### config.mk
export PLATFORM = asap7
export DESIGN_NAME = if_id_branch_ctrl
export DESIGN_NICKNAME = d
export VERILOG_FILES = /design/src/rtl/mips_pkg.sv /design/src/rtl/hazard_detect.sv /design/src/rtl/if_id_branch_ctrl.sv
export SDC_FILE = /design/constraint.sdc
export NUM_CORES = 1
export LEC_CHECK = 0
export BUFFER_PORTS_ARGS = -buffer_cell BUFx2_ASAP7_75t_R
export CORE_ASPECT_RATIO = 1.1
export CORE_UTILIZATION = 49
export CORNER = TC
export CTS_CLUSTER_DIAMETER = 5
export DETAILED_ROUTE_END_ITERATION = 7
export PLACE_DENSITY_LB_ADDON = 0.2
export SETUP_SLACK_MARGIN = 20.0
export SYNTH_ARGS = -nofsm -noshare
export SYNTH_HDL_FRONTEND = slang
export SYNTH_HIERARCHICAL = 1
export SYNTH_MINIMUM_KEEP_SIZE = 0
export SYNTH_SLANG_ARGS = --single-unit
### constraint.sdc
# times in ps, capacitances in fF
create_clock -name clk -period 1280 [get_ports clk]
set_input_delay 384 -clock clk [delete_from_list [all_inputs] [get_ports clk]]
set_output_delay 384 -clock clk [all_outputs]
set_load 1 [all_outputs]
### src/rtl/mips_pkg.sv
// Shared decode constants for the IF/ID branch/hazard control slice.
// Contents: opcode values, instruction field bit positions, NOP encoding.
package mips_pkg;

  localparam logic [5:0] OP_RTYPE = 6'h00;
  localparam logic [5:0] OP_J     = 6'h02;
  localparam logic [5:0] OP_BEQ   = 6'h04;
  localparam logic [5:0] OP_BNE   = 6'h05;
  localparam logic [5:0] OP_LW    = 6'h23;

  localparam int OP_HI  = 31;
  localparam int OP_LO  = 26;
  localparam int RS_HI  = 25;
  localparam int RS_LO  = 21;
  localparam int RT_HI  = 20;
  localparam int RT_LO  = 16;
  localparam int IMM_HI = 15;
  localparam int IMM_LO = 0;
  localparam int TGT_HI = 25;
  localparam int TGT_LO = 0;

  // All-zero word decodes as sll $0,$0,0: a true no-op.
  localparam logic [31:0] NOP_INST = 32'h0000_0000;

endpackage

### src/rtl/hazard_detect.sv
// Combinational hazard detection for the instruction held in IF/ID.
// Inputs : rs, rt, uses_rt, is_branch (decoded from IF/ID),
//          ex_mem_read, ex_wb_en, ex_dest (EX stage),
//          mem_mem_read, mem_dest (MEM stage).
// Output : freeze - stall fetch and insert a bubble into ID/EX.
module hazard_detect
  import mips_pkg::*;
(
  input  logic       is_branch,
  input  logic       uses_rt,
  input  logic [4:0] rs,
  input  logic [4:0] rt,
  input  logic       ex_mem_read,
  input  logic       ex_wb_en,
  input  logic [4:0] ex_dest,
  input  logic       mem_mem_read,
  input  logic [4:0] mem_dest,
  output logic       freeze
);

  logic ex_hit;
  logic mem_hit;
  logic load_use;
  logic branch_haz;

  // $0 is hard-wired, so a write to it never creates a dependency.
  assign ex_hit  = (ex_dest != 5'd0) &&
                   ((ex_dest == rs) || (uses_rt && (ex_dest == rt)));
  assign mem_hit = (mem_dest != 5'd0) &&
                   ((mem_dest == rs) || (uses_rt && (mem_dest == rt)));

  assign load_use = ex_mem_read && ex_hit;

  // Branches compare in ID with no forwarding path, so any pending ALU
  // result in EX or load in MEM must retire first.
  assign branch_haz = is_branch &&
                      ((ex_wb_en && ex_hit) || (mem_mem_read && mem_hit));

  assign freeze = load_use || branch_haz;

endmodule

### src/rtl/if_id_branch_ctrl.sv
// IF/ID pipeline register with decode-stage branch resolution and hazard
// stalling.
// Inputs : clk, rst (async, active-high), pc_in/inst_in from fetch,
//          rs_data/rt_data register-file reads, EX/MEM hazard info.
// Outputs: if_id_pc/if_id_inst register, freeze/id_bubble stall request,
//          branch_taken/branch_addr redirect, stall_cnt/flush_cnt
//          saturating event counters.
module if_id_branch_ctrl
  import mips_pkg::*;
#(
  parameter int WIDTH = 32,
  parameter int CNT_W = 16
) (
  input  logic             clk,
  input  logic             rst,
  input  logic [WIDTH-1:0] pc_in,
  input  logic [WIDTH-1:0] inst_in,
  input  logic [WIDTH-1:0] rs_data,
  input  logic [WIDTH-1:0] rt_data,
  input  logic             ex_mem_read,
  input  logic             ex_wb_en,
  input  logic [4:0]       ex_dest,
  input  logic             mem_mem_read,
  input  logic [4:0]       mem_dest,
  output logic [WIDTH-1:0] if_id_pc,
  output logic [WIDTH-1:0] if_id_inst,
  output logic             freeze,
  output logic             id_bubble,
  output logic             branch_taken,
  output logic [WIDTH-1:0] branch_addr,
  output logic [CNT_W-1:0] stall_cnt,
  output logic [CNT_W-1:0] flush_cnt
);

  function automatic logic [CNT_W-1:0] sat_inc(input logic [CNT_W-1:0] v);
    return (&v) ? v : v + CNT_W'(1);
  endfunction

  logic [5:0]              op;
  logic [4:0]              rs;
  logic [4:0]              rt;
  logic [15:0]             imm;
  logic [25:0]             tgt;
  logic                    is_beq;
  logic                    is_bne;
  logic                    is_j;
  logic                    is_branch;
  logic                    uses_rt;
  logic                    taken_raw;
  logic signed [WIDTH-1:0] br_off;

  assign op  = if_id_inst[OP_HI:OP_LO];
  assign rs  = if_id_inst[RS_HI:RS_LO];
  assign rt  = if_id_inst[RT_HI:RT_LO];
  assign imm = if_id_inst[IMM_HI:IMM_LO];
  assign tgt = if_id_inst[TGT_HI:TGT_LO];

  assign is_beq    = (op == OP_BEQ);
  assign is_bne    = (op == OP_BNE);
  assign is_j      = (op == OP_J);
  assign is_branch = is_beq || is_bne;
  assign uses_rt   = (op == OP_RTYPE) || is_branch;

  hazard_detect u_hazard (
    .is_branch    (is_branch),
    .uses_rt      (uses_rt),
    .rs           (rs),
    .rt           (rt),
    .ex_mem_read  (ex_mem_read),
    .ex_wb_en     (ex_wb_en),
    .ex_dest      (ex_dest),
    .mem_mem_read (mem_mem_read),
    .mem_dest     (mem_dest),
    .freeze       (freeze)
  );

  assign id_bubble = freeze;

  // Word offset, sign-extended; the add below wraps modulo 2^WIDTH.
  assign br_off = {{(WIDTH-18){imm[15]}}, imm, 2'b00};

  assign taken_raw = (is_beq && (rs_data == rt_data)) ||
                     (is_bne && (rs_data != rt_data)) ||
                     is_j;

  // A stalled branch is reading stale operands; hold off and retry.
  assign branch_taken = taken_raw && !freeze;

  always_comb begin
    branch_addr = '0;
    if (is_branch)
      branch_addr = if_id_pc + $unsigned(br_off);
    else if (is_j)
      branch_addr = {if_id_pc[WIDTH-1:28], tgt, 2'b00};
  end

  // ---- IF -> ID stage boundary ----
  always_ff @(posedge clk or posedge rst) begin
    if (rst) begin
      if_id_pc   <= '0;
      if_id_inst <= WIDTH'(NOP_INST);
      stall_cnt  <= '0;
      flush_cnt  <= '0;
    end else begin
      if (branch_taken) begin
        if_id_pc   <= '0;
        if_id_inst <= WIDTH'(NOP_INST);
      end else if (!freeze) begin
        if_id_pc   <= pc_in;
        if_id_inst <= inst_in;
      end
      if (freeze)
        stall_cnt <= sat_inc(stall_cnt);
      if (branch_taken)
        flush_cnt <= sat_inc(flush_cnt);
    end
  end

  a_taken_freeze_excl : assert property (
    @(posedge clk) disable iff (rst) !(branch_taken && freeze)
  );

endmodule

Word level (Yosys, flattened, before mapping)

Index checks and enable logic that the tools add are counted.
Widths: inputs -> output; s select.

Bitwise logic cells: 2
Reductions and logical operators: 27
Eq/ne operators: 10
Add/sub/neg operators: 3
Mux-type cells: 6

Operators by type and width:

| kind                  | count |
|---|---|
| $mux 32               | 6 |
| $add 16x1->16 const B | 2 |
| $add 32x32->32        | 1 |
| $eq 32x32->1          | 1 |
| $ne 32x32->1          | 1 |
| $reduce_and 16->1     | 2 |
| $eq 5x5->1            | 4 |
| $eq 6x3->1 const B    | 2 |
| $logic_and 1x1->1     | 11 |
| $reduce_bool 5->1     | 2 |
| $logic_or 1x1->1      | 8 |
| $eq 6x2->1 const B    | 1 |
| $logic_not 6->1       | 1 |
| $reduce_and 2->1      | 2 |
| $ne 2x1->1 const B    | 1 |
| $not 1->1             | 2 |
| $logic_not 1->1       | 1 |

Logic and storage cells: 52
Register bits: 96

Depth between registers and ports, before layout

Word-level depth: 13
Gate-level depth with buffers: 13
Mapped depth without buffers: 11

By module

The synthesis kept the hierarchy.

By module, submodules not included:

| module            | sequential area each (µm²) | area an instance (µm²) | instances | cells an instance |
|---|---|---|---|---|
| if_id_branch_ctrl | 36.392                     | 113.680                | 1         | 858 |
| hazard_detect     | 0.000                      | 4.651                  | 1         | 33 |

Worst setup path before layout

No wires, ideal clock.

Path kind: input -> output
Start: input rt_data[30]
End: output branch_taken
Setup slack: 314.1 ps
Stages: 7
Data arrival time: 581.9 ps
Required time: 896.0 ps
Buffers on the path: 0
Cell sequence: XOR2x2 OR4x1 OR4x1 OA31x2 OA31x2 OR2x2 INVx1

Word-level cells in the longest chain between the ends: 5
Elaborated cells on any way between the ends: 7

RTL lines:

| what                                                | RTL line                                         | text |
|---|---|---|
| start, declared                                     | if_id_branch_ctrl.sv:19                          | `input logic [WIDTH-1:0] rt_data,` |
| $eq 32x32->1 / $ne 32x32->1 (equally long branches) | if_id_branch_ctrl.sv:82, if_id_branch_ctrl.sv:83 |  |
| $logic_and 1x1->1, on equally long branches         | if_id_branch_ctrl.sv:82, if_id_branch_ctrl.sv:83 |  |
| $logic_or 1x1->1 (*)                                | if_id_branch_ctrl.sv:82                          | `assign taken_raw = (is_beq && (rs_data == rt_data)) \|\|` |
| $logic_or 1x1->1 (*)                                | if_id_branch_ctrl.sv:83                          | `(is_bne && (rs_data != rt_data)) \|\|` |
| $logic_and 1x1->1 (*)                               | if_id_branch_ctrl.sv:87                          | `assign branch_taken = taken_raw && !freeze;` |
| end, declared                                       | if_id_branch_ctrl.sv:29                          | `output logic branch_taken,` |

Every way passes the cells marked *; elsewhere a longest branch is shown, timed or not.

Final worst setup path

Start: register if_id_inst[28]
End: output branch_addr[31]

Word-level cells in the longest chain between the ends: 3
Elaborated cells on any way between the ends: 6

RTL lines:

| what                                               | RTL line                                         | text |
|---|---|---|
| start, declared                                    | if_id_branch_ctrl.sv:26                          | `output logic [WIDTH-1:0] if_id_inst,` |
| start signal, assigned                             | if_id_branch_ctrl.sv:101                         | `if_id_inst <= WIDTH'(NOP_INST);` |
| start signal, assigned                             | if_id_branch_ctrl.sv:107                         | `if_id_inst <= WIDTH'(NOP_INST);` |
| start signal, assigned                             | if_id_branch_ctrl.sv:110                         | `if_id_inst <= inst_in;` |
| $eq 6x2->1, or another cell as far along           | if_id_branch_ctrl.sv:60                          | `assign is_j = (op == OP_J);` |
| $mux 32 / $logic_or 1x1->1 (equally long branches) | if_id_branch_ctrl.sv:93, if_id_branch_ctrl.sv:61 |  |
| $mux 32 (*)                                        | if_id_branch_ctrl.sv:91                          | `if (is_branch)` |
| end, declared                                      | if_id_branch_ctrl.sv:30                          | `output logic [WIDTH-1:0] branch_addr,` |

Marks and branches as above.

==> reports/metrics.yaml <==
status:
  status: "finished, final reports clean"
critical_path:
  cp_num_buf_inv: 3
  path_depth: 8
  timing.rr.start: "if_id_inst[28]"
  cp.arrival_ps: 639
  cpMaxStageDelayCell: "INVx1"
  cp_max_fo: 22
  start_kind: "register"
  endpoint: "branch_addr[31]"
  critical_path.endpoint_type: "primary output"
  crit_chain: "INVx1, NAND2x1, INVx1, OA211x2, AOI221x1, AOI21x1, AO31x2, BUFx2"
  required_ps: 896
  reg2reg_to: "stall_cnt[14]"
  worst-r2r-cell-count: 10
  max_stage_delay_ps: 141
  path_common_cell: "INVx1"
  crit_family: "buffers and inverters"
  r2r_slack_ps: 426
  worstSetupStartpoint: "if_id_inst[28]"
  path_class: "register to primary output"
floorplanning:
  dieWidth_microns: 16.82
  fp-row-count: 60
  core-area_sq_um: 238.8
  io_pins: 274
  start_util_pct: 49.55
  die_h_microns: 18.30
  dieArea_sq_um: 307.7
power:
  leakage_nw: 106.1
  power-per-cell-area_nw_per_um2: 1822
  peakVddDrop_v: 0.0006949
sta:
  setup_viol: 0
  finalHoldViolCount: 0
  timing.setup.tns_ps: 0
  min_period_ps: 1023
  worst_slew_pin_slew_ps: 287.8
  clock.fmax_mhz: 977.4
  slew_violations: 0
  grt_setup_unrepaired: "no"
  skew_ps: 6.952
  fin_crit_sh_pct: 79.93
  hold_ws_ps: 60.36
  slew_headroom_pct: 10.07
routing:
  routedLengthm2_microns: 977
  drtAntennaViolNets: 0
  post_drt_wl_per_cell_microns: 2.212
  drt_wl_total_microns: 2969
  viasPerCell: 7.058
  wl_m4_microns: 368
  wl_m3_microns: 1468
  drc_errors: 0
  drt-initial-drc-count: 232
  dr.max_layer_used: "M5"
  vias: 9472
  first_pass_iters: 4
synth:
  yosys_warnings: 33
  yosys-top-cells-count: "INVx1, XNOR2x2, AO21x1"
  yosys.area.top_type_share_pct: 30.75
  synth_flop_cell: "DFFASRHQNx1"
  synthCells: 891
  synth_most_common_cell: "INVx1"
  yosysTopAreaCell: "DFFASRHQNx1"
  synthDistinctLibCells: 41
  syn_area_per_cell_sq_um: 0.1328
  synth-seq-cells: 96
  synth_area_leaders: "DFFASRHQNx1, XNOR2x2, AO21x1, AND3x1, INVx1"
  yosysSeqAreaShare_pct: 30.75
  synthArstFlopShare_pct: 100.0
  synthesis.area_sq_um: 118.3
cts:
  insertion_delay_ps: 70
  cts_buffers: 9
  post_cts_resized: 0
  cts_root_buf: "BUFx4"
  cts_setup_buffers: 0
  htree_levels: 3
  cts_buffer_depth: 2
  hold_buffers: 0
  path_clk_slew_ps: 31
  clkSinkCount: 96
  tritoncts: "built"
grt:
  grt_max_degree: 68
  grt.overflow.total: 0
  grt_use_total_pct: 11.55
  grt_pass1_vias: 9096
  grt_first_pass_wirelength_microns: 4609
finish:
  syn2layout_area_growth_pct: 21.73
  num-fill-cells: 1383
  drive_above_1_share_pct: 43.86
  regArea_sq_um: 36.39
  instances_no_fill: 1342
  final_nets: 1361
  multi_input_area_sq_um: 73.03
  num_antenna_cells: 0
  fin_util_pct: 60.32
place:
  place.gp.congestion: 0.5890
  place.detailed.instances: 1326
  hpwl_microns: 2320
  port_buffers: 273
worst_hold_path:
  hold_depth: 1
  hp-class: "register to register"
run:
  drv_cap: 0
[cell type report]
cell class | instances | share of cell area, %
tie cells | 96 | 2.915
repair buffers | 277 | 14.06
clock buffers | 10 | 0.7591
well taps | 120 | 2.429
inverters | 106 | 3.249
flip-flops and latches | 96 | 25.26
multi-input cells | 631 | 50.70
clock inverters | 6 | 0.6275
[sequential cells by signal, summed over array words and instances, names as in the netlist]
signal and cells:
if_id_pc 32, if_id_inst 32, flush_cnt 16, stall_cnt 16
[per-stage QoR]
step | setup WS, ps | power [W] | instance area (sq um)
3_3_place_gp | 265.0 | 0.0002090 | 142.1
6_report | 256.9 | 0.0002625 | 144.1
5_1_grt | 225.3 | 0.0002722 | 144.1
3_5_place_dp | 263.3 | 0.0002097 | 142.1
2_1_floorplan | 314.1 | 0.0001819 | 122.5
4_1_cts | 251.2 | 0.0002637 | 144.1
[cells in the final DEF (no fill, tap or decap), drive strengths merged, types with 7 or more instances in the layout]
cell       netlist  final
DFFASRHQN       96     96
AOI21            8      8
NAND2           29     29
BUF             57    287
INV            106    111
OR4             14     14
AND5             7      7
XOR2            25     25
AO21            97     97
OA211           10     10
OR2             22     22
OA21            32     32
AND3            86     86
AND2            24     24
AND4            16     16
OR3             21     21
NOR2            18     18
TIEHI            1     96
OAI21           25     25
OR5             16     16
XNOR2          116    116
AO32            16     16
[layer usage]
metal | global-route usage, % | vias to the layer above
M7 | 0 | -
M6 | 0 | 0
M5 | 3.814 | 0
M4 | 5.881 | 171
M3 | 23.49 | 615
M2 | 23.45 | 5086
M1 | - | 3600
[logic make-up (layout without fill, tap and decap cells)]
kind of cell,after synthesis,after routing,share of synthesized area (%)
and+or+nand+nor,261,261,20.75
AOI/OAI and AO/OA,222,222,20.84
buffers and inverters,163,399,7.491
xor gates and xnor gates,141,141,19.30
DFF,96,96,30.75
adders and majority gates,7,7,0.8379
other,1,96,0.03696
[how the worst min path moves through the flow]
stage,start,endpoint,slack [ps]
2_1_floorplan,flush_cnt[15],flush_cnt[15],59
3_3_place_gp,flush_cnt[15],flush_cnt[15],61
3_5_place_dp,flush_cnt[15],flush_cnt[15],62
4_1_cts,flush_cnt[15],flush_cnt[15],61
5_1_grt,flush_cnt[15],flush_cnt[15],63
6_report,flush_cnt[15],flush_cnt[15],60
[report_power, final]
| group | internal [W] | switching, W | leakage (nW) |
|---|---|---|---|
| Clock | 0.0000191 | 0.0000359 | 2.29 |
| Combinational | 0.0000621 | 0.0000496 | 86.8 |
| Sequential | 0.0000812 | 0.0000144 | 17.1 |
Power figures use the tool's default switching activity.
